--- src/rtl/hub_pkg.sv ---
// hub_pkg: shared widths, phase encoding and request record for the hub arbiter.
package hub_pkg;
  localparam int HUB_ADDR_W = 14;
  localparam int HUB_DATA_W = 32;
  localparam int HUB_WB_W   = 4;
  typedef enum logic {PH_SETUP = 1'b0, PH_BUS = 1'b1} hub_phase_t;
  typedef struct packed {
    logic                  w;
    logic [HUB_WB_W-1:0]   wb;
    logic [HUB_ADDR_W-1:0] a;
    logic [HUB_DATA_W-1:0] d;
  } hub_req_t;
endpackage

--- src/rtl/hub_rr_pick.sv ---
// hub_rr_pick: combinational round-robin finder of the first set request at or after i_start.
module hub_rr_pick #(
  parameter int N = 8,
  parameter int W = 3
) (
  input  logic [N-1:0] i_req,
  input  logic [W-1:0] i_start,
  output logic         o_found,
  output logic [W-1:0] o_idx
);
  always_comb begin
    o_found = 1'b0;
    o_idx   = i_start;
    for (int k = N - 1; k >= 0; k--) begin
      if (i_req[i_start + W'(k)]) begin
        o_found = 1'b1;
        o_idx   = i_start + W'(k);
      end
    end
  end
endmodule

--- src/rtl/hub_arbiter.sv ---
// hub_arbiter: two-cycle (setup/bus) slot scheduler sharing hub_mem among COGS requesters.
// Define HUB_SLOT_SKIP_EN for work-conserving mode (idle slots handed to the next pending cog).
module hub_arbiter
  import hub_pkg::*;
#(
  parameter int COGS   = 8,
  parameter int SLOT_W = 3
) (
  input  logic                       clk_cog,
  input  logic                       res,
  input  logic [COGS-1:0]            req,
  input  logic [COGS-1:0]            req_w,
  input  logic [HUB_WB_W*COGS-1:0]   req_wb,
  input  logic [HUB_ADDR_W*COGS-1:0] req_a,
  input  logic [HUB_DATA_W*COGS-1:0] req_d,
  output logic [COGS-1:0]            ack,
  output logic [HUB_DATA_W-1:0]      q,
  output logic [SLOT_W-1:0]          slot,
  output logic                       mem_ena_bus,
  output logic                       mem_w,
  output logic [HUB_WB_W-1:0]        mem_wb,
  output logic [HUB_ADDR_W-1:0]      mem_a,
  output logic [HUB_DATA_W-1:0]      mem_d,
  input  logic [HUB_DATA_W-1:0]      mem_q
);
  hub_phase_t        r_phase;
  logic [SLOT_W-1:0] r_slot, r_grant_cog, r_pend_cog, w_gidx;
  logic              r_grant, r_pend, r_ena, w_gnt;
  hub_req_t          r_req, w_sel;
`ifdef HUB_SLOT_SKIP_EN
  logic              w_found;
  logic [SLOT_W-1:0] w_pick;
  // The cog being acked this cycle is excluded so it waits for a later turn.
  hub_rr_pick #(.N(COGS), .W(SLOT_W)) u_pick (
    .i_req  (req & ~ack),
    .i_start(r_slot + SLOT_W'(1)),
    .o_found(w_found),
    .o_idx  (w_pick)
  );
  assign w_gnt  = req[r_slot] | w_found;
  assign w_gidx = (req[r_slot] | ~w_found) ? r_slot : w_pick;
`else
  assign w_gnt  = req[r_slot];
  assign w_gidx = r_slot;
`endif
  assign w_sel = {req_w[w_gidx],
                  req_wb[HUB_WB_W*w_gidx +: HUB_WB_W],
                  req_a[HUB_ADDR_W*w_gidx +: HUB_ADDR_W],
                  req_d[HUB_DATA_W*w_gidx +: HUB_DATA_W]};
  always_comb begin
    ack             = '0;
    ack[r_pend_cog] = r_pend;
  end
  assign q           = mem_q;
  assign slot        = r_slot;
  assign mem_ena_bus = r_ena;
  assign mem_w       = r_req.w;
  assign mem_wb      = r_req.wb;
  assign mem_a       = r_req.a;
  assign mem_d       = r_req.d;
  always_ff @(posedge clk_cog or posedge res) begin
    if (res) begin
      r_phase     <= PH_SETUP;
      r_slot      <= '0;
      r_ena       <= 1'b0;
      r_req       <= '0;
      r_grant     <= 1'b0;
      r_grant_cog <= '0;
      r_pend      <= 1'b0;
      r_pend_cog  <= '0;
    end else if (r_phase == PH_SETUP) begin
      r_phase     <= PH_BUS;
      r_ena       <= 1'b1;
      r_slot      <= w_gidx;
      r_grant     <= w_gnt;
      r_grant_cog <= w_gidx;
      r_pend      <= 1'b0;
      if (w_gnt) r_req <= w_sel;
      else begin
        r_req.w  <= 1'b0;
        r_req.wb <= '0;
      end
    end else begin
      r_phase    <= PH_SETUP;
      r_ena      <= 1'b0;
      r_slot     <= r_slot + SLOT_W'(1);
      r_pend     <= r_grant;
      r_pend_cog <= r_grant_cog;
      r_req.w    <= 1'b0;
    end
  end
endmodule

--- config.mk ---
export PLATFORM = asap7
export DESIGN_NAME = hub_arbiter
export DESIGN_NICKNAME = d
export VERILOG_FILES = /design/src/rtl/hub_pkg.sv /design/src/rtl/hub_rr_pick.sv /design/src/rtl/hub_arbiter.sv
export SDC_FILE = /design/constraint.sdc
export NUM_CORES = 1
export LEC_CHECK = 0
export ABC_CLOCK_PERIOD_IN_PS = 520
export BUFFER_PORTS_ARGS = -buffer_cell BUFx4_ASAP7_75t_R
export CORE_AREA = 1 1 17.8 18
export CORNER = WC
export DETAILED_ROUTE_END_ITERATION = 6
export DIE_AREA = 0 0 18.8 19
export GPL_TIMING_DRIVEN = 1
export HOLD_SLACK_MARGIN = 5.0
export PLACE_DENSITY_LB_ADDON = 0.05
export RECOVER_POWER = 25
export SLEW_MARGIN = 20
export SYNTH_ARGS = -nofsm -noshare
export SYNTH_HDL_FRONTEND = slang
export SYNTH_HIERARCHICAL = 1
export SYNTH_MINIMUM_KEEP_SIZE = 0
export SYNTH_SLANG_ARGS = --single-unit
--- constraint.sdc ---
# times in ps, capacitances in fF
create_clock -name clk_cog -period 520 [get_ports clk_cog]
set_clock_uncertainty 20 [all_clocks]
set_input_delay 26 -clock clk_cog [delete_from_list [all_inputs] [get_ports clk_cog]]
set_output_delay 26 -clock clk_cog [all_outputs]
set_load 3 [all_outputs]
==> results of run 1 <==
-- cell type report --
| type | instances | area [sq um] | share of cell area, % |
|---|---|---|---|
| multi-input cells | 650 | 66.5 | 40.3 |
| flip-flops and latches | 63 | 23.9 | 14.5 |
| repair buffers | 536 | 54.9 | 33.3 |
| clock inverters | 5 | 0.481 | 0.292 |
| inverters | 263 | 11.6 | 7.03 |
| clock buffers | 11 | 1.30 | 0.787 |
| tie cells | 63 | 2.76 | 1.67 |
| well taps | 124 | 3.62 | 2.19 |
-- worst register-to-register path, stage delays in order, from the launching register on --
cell	delay, ps
DFFASRHQNx1	119
BUFx5	77
OA211x2	134
OR3x1	46
OA211x2	59
AOI21x1	21
-- layer usage --
layer  routed length, microns  global-route usage [%]  up-vias
M3                       1630                    23.0      988
M7                          0                       0        -
M6                          2                   0.196        0
M1                          -                       -     4511
M4                        693                    8.41      327
M5                        386                    7.39       20
M2                       1200                    25.7     5786
-- sequential cells by signal (all words and copies together) (netlist names) --
name         count
mem_wb           4
r_grant          1
r_grant_cog      3
mem_d           32
r_phase          1
slot             3
mem_a           14
r_pend           1
r_pend_cog       3
mem_w            1
-- Yosys cell counts --
| library cell | instances |
|---|---|
| DFFASRHQNx1 | 63 |
| OA211x2 | 248 |
| OR4x1 | 2 |
| OAI21x1 | 4 |
| OR3x1 | 100 |
| BUFx2 | 98 |
| AND2x2 | 7 |
| INVx2 | 2 |
| AOI211x1 | 1 |
| OA21x2 | 6 |
| INVx3 | 1 |
| BUFx4f | 1 |
| NAND2x1 | 203 |
| BUFx6f | 12 |
| BUFx12f | 2 |
| AND3x1 | 6 |
| OAI22x1 | 4 |
| XNOR2x2 | 1 |
| AO21x1 | 6 |
| TIEHIx1 | 1 |
| XOR2x2 | 1 |
| BUFx3 | 18 |
| INVx1 | 260 |
| AO211x2 | 1 |
| OR2x2 | 4 |
| AOI21x1 | 52 |
| NOR2x1 | 4 |
-- worst paths after layout --
path	start	to	slack, ps	depth (start not counted)
setup / recovery	slot[0]$_DFFE_PP0P_	mem_d[1]$_DFFE_PP0P_	15	5
hold / removal	req_wb[13]	mem_wb[1]$_DFFE_PP0N_	24	6
setup reg to reg	slot[0]$_DFFE_PP0P_	mem_d[1]$_DFFE_PP0P_	15	5
hold reg to reg	mem_wb[1]$_DFFE_PP0N_	mem_wb[1]$_DFFE_PP0N_	61	1
max in group asynchronous	res	mem_d[31]$_DFFE_PP0P_	312	6
min in group asynchronous	res	mem_a[7]$_DFFE_PP0P_	43	5
-- cell families after synthesis --
group                     synth area share (%)
other                                   0.0387
xor gates and xnor gates                 0.284
AOI/OAI and AO/OA                         33.2
DFF                                       21.1
buffers and inverters                     20.1
and+or+nand+nor                           25.3
-- metrics by stage --
step / hold slack [ps] / setup WS (ps) / instances / util [%]
2_1_floorplan: 46.9 / 63.7 / 1170 / -
3_3_place_gp: 32.1 / 34.6 / 1683 / 57.8
3_5_place_dp: 32.1 / 29.9 / 1685 / 58.0
4_1_cts: 10.3 / 4.14 / 1712 / 58.9
5_1_grt: 17.7 / 1.44 / 1715 / 58.9
6_report: 23.8 / 14.6 / 1715 / 58.9
-- power by group --
part           leakage, nW  total [mW]  switching [mW]  internal (mW)
combinational         1930       0.143          0.0475         0.0938
clock                 30.5      0.0879          0.0478         0.0401
sequential             160       0.105         0.00615         0.0991
total                 2120       0.337           0.101          0.233
-- timing repair --
action,4_1_cts,5_1_grt
hold buffers,11,0
endpoints found under the setup margin,0,3
gates resized for setup,0,3
setup buffers,0,3
endpoints found under the hold margin,41,0
==> metrics.yaml, run 1 <==
outcome:
  status: "finished clean"
worst_setup_path:
  crit_fanout: 60
  crit_slowest_cell: "DFFASRHQNx1"
  slowest_delay_ps: 119
  critical_path.top_delay_family: "compound AO/OA/AOI/OAI gates"
  start_kind: "register"
  crit_chain: "BUFx5, OA211x2, OR3x1, OA211x2, AOI21x1"
  cp_data_arrival_time_ps: 549
  setup.worst_path.class: "register to register"
  crit_buf_inv: 1
  crit_path_frequent_cell: "OA211x2"
  critPathCaptureType: "register"
  cp.required_ps: 563
place:
  placed_area_sq_um: 162
  hpwl_mm: 3.15
  io_buffers: 480
  routabilityCongestion: 0.579
sta:
  fin_setup_tns_ps: 0
  relSlewSlack_pct: 36.7
  final-max-slew-violation-count: 0
  rsz0062_at_grt: "true"
  max_freq_mhz: 1980
  max_slew.worst_pin.slew_ps: 203
  fin_crit_ps: 505
  hold_viol: 0
  post-route-period-util_pct: 97.2
  finalSetupViolCount: 0
cells_and_area:
  layout_commonest_cell: "BUFx4"
  final_cell_mix: "BUFx4 (489), INVx1 (260), OA211x2 (248)"
  areaGrowthSynthToFinish_pct: 45.9
  fillers: 1744
  final_area_sq_um: 165
  antenna_cells: 0
  drive_gt1_share_pct: 51.7
  final_nets: 2036
routing:
  ant_nets: 0
  viasPerCell: 6.78
  route.vias.total: 11632
  drt_iter0_drc: 245
  drc_errors: 0
  firstDrtPassIters: 4
  wl_per_cell_microns: 2.29
  wirelength_mm: 3.92
floorplan:
  num_rows: 62
  io_pins: 545
  coreArea_sq_um: 280
  initial_core_util_pct: 40.3
  die_h_microns: 19
  die_w_microns: 18.8
  dieArea_sq_um: 357
clock_tree:
  cts_tree: "built"
  clockRootBuffer: "BUFx4"
  numCtsBuffers: 9
  path_clk_slew_ps: 37
  clock_latency_ps: 93
  clock_sinks: 63
  cts.path.max_buffers: 2
  htreeDepth: 3
global_routing:
  grt_first_pass_wirelength_mm: 5.80
  grtUsageTotal_pct: 13.0
  gr-total-overflow: 0
  grt_max_degree: 61
  grt_pass1_vias: 10908
yosys:
  synth.avg_cell_area_sq_um: 0.102
  synth_cells: 1108
  synth_area_leaders: "OA211x2 (26%), DFFASRHQNx1 (21%), NAND2x1 (16%)"
  ys_seq_area_share_pct: 21.1
  ys_types: 27
  synth_top_area_cell: "OA211x2"
  yosysWarnings: 32
  ys_ff_latch: 63
  netlist_area_sq_um: 113
  yosysTopAreaCellShare_pct: 25.6
pwr:
  vdd_ir_drop_max_mv: 0.693
  leakagePower_nw: 2120
  p_total_uw: 337
  power_density_nw_per_um2: 2040
flow_run:
  drv_cap: 0
hold_path:
  hp-class: "input pin to register"
(Power assumes the default switching activity.)
==> inputs of run 2 (changes only) <==
CORE_AREA = 1 1 17.6 17.8   (was 1 1 17.8 18)
CTS_BUF_LIST = BUFx8_ASAP7_75t_R   (was unset)
DIE_AREA = 0 0 18.6 18.8   (was 0 0 18.8 19)
==> metrics.yaml, run 2 (synthesis results as in run 1) <==
pwr:
  power_density_nw_per_um2: 2140  # +4.8%
  leakagePower_nw: 2090  # -1.7%
  vdd_ir_drop_max_mv: 1.12  # +62%
cells_and_area:
  areaGrowthSynthToFinish_pct: 44.7
  final_cell_mix: "BUFx4 (480), INVx1 (261), OA211x2 (248)"
  multiInputGateArea_sq_um: 66.5  # unchanged
  seq_area_sq_um: 23.9  # unchanged
  final_nets: 2018  # -0.88%
  drive_gt1_share_pct: 51.1  # -0.62 points
  final_area_sq_um: 164  # -0.80%
  final_util_pct: 60.1  # +1.3 points
  fillers: 1696  # -2.8%
  antenna_cells: 0  # unchanged
  layout_commonest_cell: "BUFx4"
  largest_register_ffs: 32  # unchanged
routing:
  viasPerCell: 6.85  # +1.0%
  wirelength_mm: 3.95  # +0.84%
  m2Wirelength_mm: 1.22  # +0.91%
  wl_m4_microns: 684  # -1.3%
  drt_iter0_drc: 210  # -14%
  firstDrtPassIters: 4  # unchanged
  wl_m3_mm: 1.67  # +1.9%
  drc_errors: 0  # unchanged
  route.vias.total: 11613  # -0.16%
  wl_per_cell_microns: 2.33  # +2.0%
  ant_nets: 0  # unchanged
clock_tree:
  htreeDepth: 3  # unchanged
  clockRootBuffer: "BUFx8"
  cts_tree: "built"
  cts.path.max_buffers: 2  # unchanged
  clock_latency_ps: 77  # -16 ps
  path_clk_slew_ps: 25  # -12 ps
  numCtsBuffers: 9  # unchanged
  clock_sinks: 63  # unchanged
worst_setup_path:
  critical_path.top_delay_family: "compound AO/OA/AOI/OAI gates"
  cp.required_ps: 545  # -18 ps
  crit_slowest_cell: "DFFASRHQNx1"
  crit_path_frequent_cell: "OA211x2"
  reg2reg_depth: 6  # +1
  crit_chain: "BUFx3, BUFx5, OA211x2, OR3x1, OA211x2, AOI21x1"
  cp_num_cells: 6  # +1
  setup.worst_path.class: "register to register"
  crit_buf_inv: 2  # +1
  cp_data_arrival_time_ps: 533  # -16 ps
  slowest_delay_ps: 102  # -17 ps
  start_kind: "register"
  crit_fanout: 58  # -3.3%
  critPathCaptureType: "register"
sta:
  rsz0062_at_grt: "false"
  max_slew.worst_pin.slew_ps: 442  # +240 ps
  finalSetupViolCount: 0  # unchanged
  fin_setup_tns_ps: 0  # unchanged
  fin_crit_ps: 508  # +2.40 ps
  relSlewSlack_pct: -38.2  # -75 points
  hold_viol: 0  # unchanged
  final-max-slew-violation-count: 31  # +31
  post-route-period-util_pct: 97.7  # +0.46 points
  max_freq_mhz: 1970  # -0.47%
place:
  placed_area_sq_um: 161  # -0.81%
  io_buffers: 480  # unchanged
  hpwl_mm: 3.14  # -0.57%
  routabilityCongestion: 0.577  # -0.31%
floorplan:
  io_pins: 545  # unchanged
  initial_core_util_pct: 41.5  # +1.2 points
  dieArea_sq_um: 350  # -2.1%
  die_w_microns: 18.6  # -1.1%
  num_rows: 61  # -1.6%
  coreArea_sq_um: 272  # -2.9%
  die_h_microns: 18.8  # -1.1%
outcome:
  status: "finished, violations left"
  violations: "slew limit"
global_routing:
  grtUsageTotal_pct: 13.3  # +0.34 points
  grt_first_pass_wirelength_mm: 5.79  # -0.14%
  grt_max_degree: 59  # -3.3%
  gr-total-overflow: 0  # unchanged
  grt_pass1_vias: 10959  # +0.47%
flow_run:
  drv_cap: 0  # unchanged
hold_path:
  hp-class: "input pin to register"
  worstHoldPathCells: 5  # -1
run 2: layout make-up:
cell class                 instances  share of cell area, %
tap                              122                   2.17
inverter                         263                   7.08
timing repair buffer             518                   32.5
clock buffer                      10                   1.07
clock inverter                     6                  0.267
multi-input combinational        650                   40.6
sequential                        63                   14.6
tie                               63                   1.68
run 2: routing by layer:
| metal | share of wire [%] | vias up | global-route usage, % |
|---|---|---|---|
| M6 | 0.025 | 0 | 0.0709 |
| M4 | 17 | 323 | 8.51 |
| M5 | 9.8 | 10 | 7.37 |
| M2 | 31 | 5892 | 26.7 |
| M7 | 0 | - | 0 |
| M1 | - | 4475 | - |
| M3 | 42 | 913 | 23.8 |
run 2: report_power, final:
part           switching (mW)  internal [mW]
Sequential            0.00643         0.0998
Combinational          0.0467         0.0932
Clock                  0.0471         0.0545
run 2: path summary, 6_finish.rpt:
kind,start,to,slack [ps]
max in group asynchronous,res,mem_a[12]$_DFFE_PP0P_,126
worst max-delay path,slot[0]$_DFFE_PP0P_,mem_a[11]$_DFFE_PP0P_,12
min in group asynchronous,res,mem_d[3]$_DFFE_PP0P_,113
worst min-delay path,req_wb[18],mem_wb[2]$_DFFE_PP0N_,20
worst max register to register,slot[0]$_DFFE_PP0P_,mem_a[11]$_DFFE_PP0P_,12
worst min register to register,r_grant$_DFFE_PP0N_,r_pend$_DFF_PP0_,58
run 2: worst reg2reg max path, stage by stage, from the launching register on:
cell	delay [ps]
DFFASRHQNx1	102
BUFx3	40
BUFx5	56
OA211x2	132
OR3x1	49
OA211x2	58
AOI21x1	20
run 2: metrics by stage:
step	hold WS [ps]	std cells	total power, mW	setup WS (ps)
6_report	20.1	1695	0.350	12.2
3_5_place_dp	32.1	1675	0.250	11.8
4_1_cts	19.2	1693	0.351	7.56
3_3_place_gp	32.1	1675	0.249	16.6
5_1_grt	19.8	1695	0.362	4.19
2_1_floorplan	46.9	1170	0.167	63.7
run 2: repair_timing:
| item | in CTS | in global routing |
|---|---|---|
| gates resized for setup | 0 | 3 |
| hold buffers | 2 | 0 |
| setup buffers | 0 | 2 |
| endpoints found under the hold margin | 29 | 0 |
| setup endpoints to repair | 0 | 27 |
==> inputs of run 3 (changes only) <==
==> constraint.sdc (replaced) <==
# times in ps, capacitances in fF
create_clock -name clk_cog -period 520 [get_ports clk_cog]
set_clock_uncertainty 20 [all_clocks]
set_input_delay 104 -clock clk_cog [delete_from_list [all_inputs] [get_ports clk_cog]]
set_output_delay 104 -clock clk_cog [all_outputs]
set_load 3 [all_outputs]
==> metrics.yaml, run 3 (synthesis results as in run 1) <==
global_routing:
  grt_pass1_vias: 10902  # -0.52%
  grtUsageTotal_pct: 13.2  # -0.14 points
  gr-total-overflow: 0  # unchanged
  grt_max_degree: 59  # unchanged
  grt_first_pass_wirelength_mm: 5.75  # -0.59%
clock_tree:
  cts_tree: "built"
  clock_latency_ps: 76  # about the same
  cts.path.max_buffers: 2  # unchanged
  path_clk_slew_ps: 22  # -3 ps
  htreeDepth: 3  # unchanged
  numCtsBuffers: 9  # unchanged
  clock_sinks: 63  # unchanged
  hold_buffers: 0  # -2
  clockRootBuffer: "BUFx8"
worst_setup_path:
  r2r_end: "mem_d[13]$_DFFE_PP0P_"
  cp_data_arrival_time_ps: 532  # about the same
  crit_buf_inv: 3  # +1
  start_kind: "register"
  cp_num_cells: 7  # +1
  setup.worst_path.class: "register to register"
  endpoint: "mem_d[13]$_DFFE_PP0P_"
  critPathCaptureType: "register"
  critical_path.top_delay_family: "compound AO/OA/AOI/OAI gates"
  reg2reg_depth: 7  # +1
  crit_path_frequent_cell: "OA211x2"
  reg2reg_from: "slot[0]$_DFFE_PP0P_"
  cp.required_ps: 544  # about the same
  crit_chain: "BUFx3, AO211x2, OA211x2, BUFx2, BUFx6f, OA211x2, AOI21x1"
  crit_fanout: 20  # -66%
  slowest_delay_ps: 119  # +17 ps
  reg2reg_slack_ps: 12  # about the same
  crit_slowest_cell: "DFFASRHQNx1"
  crit_path_start: "slot[0]$_DFFE_PP0P_"
sta:
  fin_crit_ps: 508  # -0.00860 ps
  post-route-period-util_pct: 97.7  # about the same
  final-max-slew-violation-count: 35  # +13%
  layout_setup_ws_ps: 12.2  # +0.00860 ps
  fin_setup_tns_ps: 0  # unchanged
  hold_viol: 0  # unchanged
  relSlewSlack_pct: -46.8  # -8.5 points
  finalSetupViolCount: 0  # unchanged
  hold-worst-slack_ps: 56.2  # +36.1 ps
  max_freq_mhz: 1970  # about the same
  max_slew.worst_pin.slew_ps: 470  # +27.3 ps
cells_and_area:
  final_util_pct: 60.4  # +0.29 points
  largest_register_ffs: 32  # unchanged
  stdcell_count: 1705  # +0.59%
  antenna_cells: 0  # unchanged
  final_cell_mix: "BUFx4 (480), INVx1 (261), OA211x2 (248)"
  areaGrowthSynthToFinish_pct: 45.4
  drive_gt1_share_pct: 51.4  # +0.31 points
  final_area_sq_um: 164  # +0.49%
  layout_commonest_cell: "BUFx4"
  final_nets: 2028  # +0.50%
  fillers: 1652  # -2.6%
outcome:
  status: "finished, violations left"
  violations: "slew limit"
floorplan:
  dieArea_sq_um: 350  # unchanged
  die_w_microns: 18.6  # unchanged
  coreArea_sq_um: 272  # unchanged
  die_h_microns: 18.8  # unchanged
  initial_core_util_pct: 41.5  # unchanged
  io_pins: 545  # unchanged
  num_rows: 61  # unchanged
hold_path:
  hp-class: "register to register"
routing:
  viasPerCell: 6.82  # -0.50%
  wl_m3_mm: 1.63  # -2.0%
  firstDrtPassIters: 4  # unchanged
  ant_nets: 0  # unchanged
  wl_per_cell_microns: 2.30  # -1.5%
  drt_iter0_drc: 251  # +20%
  route.vias.total: 11623  # +0.086%
  wirelength_mm: 3.92  # -0.91%
  wl_m4_microns: 686  # +0.29%
  m2Wirelength_mm: 1.22  # about the same
  drc_errors: 0  # unchanged
pwr:
  p_total_uw: 344  # -1.5%
  leakagePower_nw: 2110  # +1.3%
  power_density_nw_per_um2: 2100  # -2.0%
  vdd_ir_drop_max_mv: 1.08  # -3.3%
place:
  dp.cells: 1685  # +0.60%
  placed_area_sq_um: 162  # +0.45%
  hpwl_mm: 3.17  # +0.98%
  io_buffers: 480  # unchanged
  pre_cts_ws_ps: -6.46  # -18.2 ps
  routabilityCongestion: 0.577  # about the same
flow_run:
  drv_cap: 0  # unchanged
==> run 3: changes by cell type in the layout (fill, tap and decap cells not counted), sizes merged <==
cell and change:
BUF +9, INV +1
==> run 3: worst min path at each step <==
stage          cells past startpoint                start                    to
2_1_floorplan                      0    r_phase$_DFF_PP0_     r_phase$_DFF_PP0_
3_3_place_gp                       1  r_grant$_DFFE_PP0N_      r_pend$_DFF_PP0_
3_5_place_dp                       1  r_grant$_DFFE_PP0N_      r_pend$_DFF_PP0_
4_1_cts                            2                  res  mem_d[3]$_DFFE_PP0P_
5_1_grt                            1  r_grant$_DFFE_PP0N_      r_pend$_DFF_PP0_
6_report                           1  r_grant$_DFFE_PP0N_      r_pend$_DFF_PP0_
==> run 3: what timing repair did <==
action                                 4_1_cts  5_1_grt
setup endpoints to repair                    9       46
setup buffers                                1        3
pin swaps                                    0        1
gates resized for setup                      2        7
endpoints found under the hold margin        0        0
==> run 3: worst register-to-register path, stage by stage, from the launching register on <==
cell	delay (ps)
DFFASRHQNx1	119
BUFx3	67
AO211x2	43
OA211x2	64
BUFx2	46
BUFx6f	39
OA211x2	58
AOI21x1	20
==> run 3: cell type report <==
class | count | area (sq um) | area share [%]
tap | 122 | 3.56 | 2.16
clock buffer | 9 | 1.57 | 0.958
clock inverter | 7 | 0.481 | 0.293
tie | 63 | 2.76 | 1.68
timing repair buffer | 528 | 54.1 | 32.9
inverter | 263 | 11.6 | 7.06
multi-input combinational | 650 | 66.5 | 40.4
sequential | 63 | 23.9 | 14.5
==> run 3: report_power, final <==
part           internal (mW)  total [mW]  switching, mW  leakage [nW]
Clock                 0.0496      0.0962         0.0466          36.4
Combinational         0.0932       0.142         0.0467          1920
Sequential            0.0998       0.107        0.00651           160
Total                  0.243       0.344         0.0997          2110
==> run 3: per-layer routing <==
layer / vias up / track usage, %
M1: 4495 / -
M2: 5853 / 26.8
M3: 945 / 23.6
M4: 324 / 8.23
M5: 6 / 7.00
M6: 0 / 0.0709
M7: - / 0
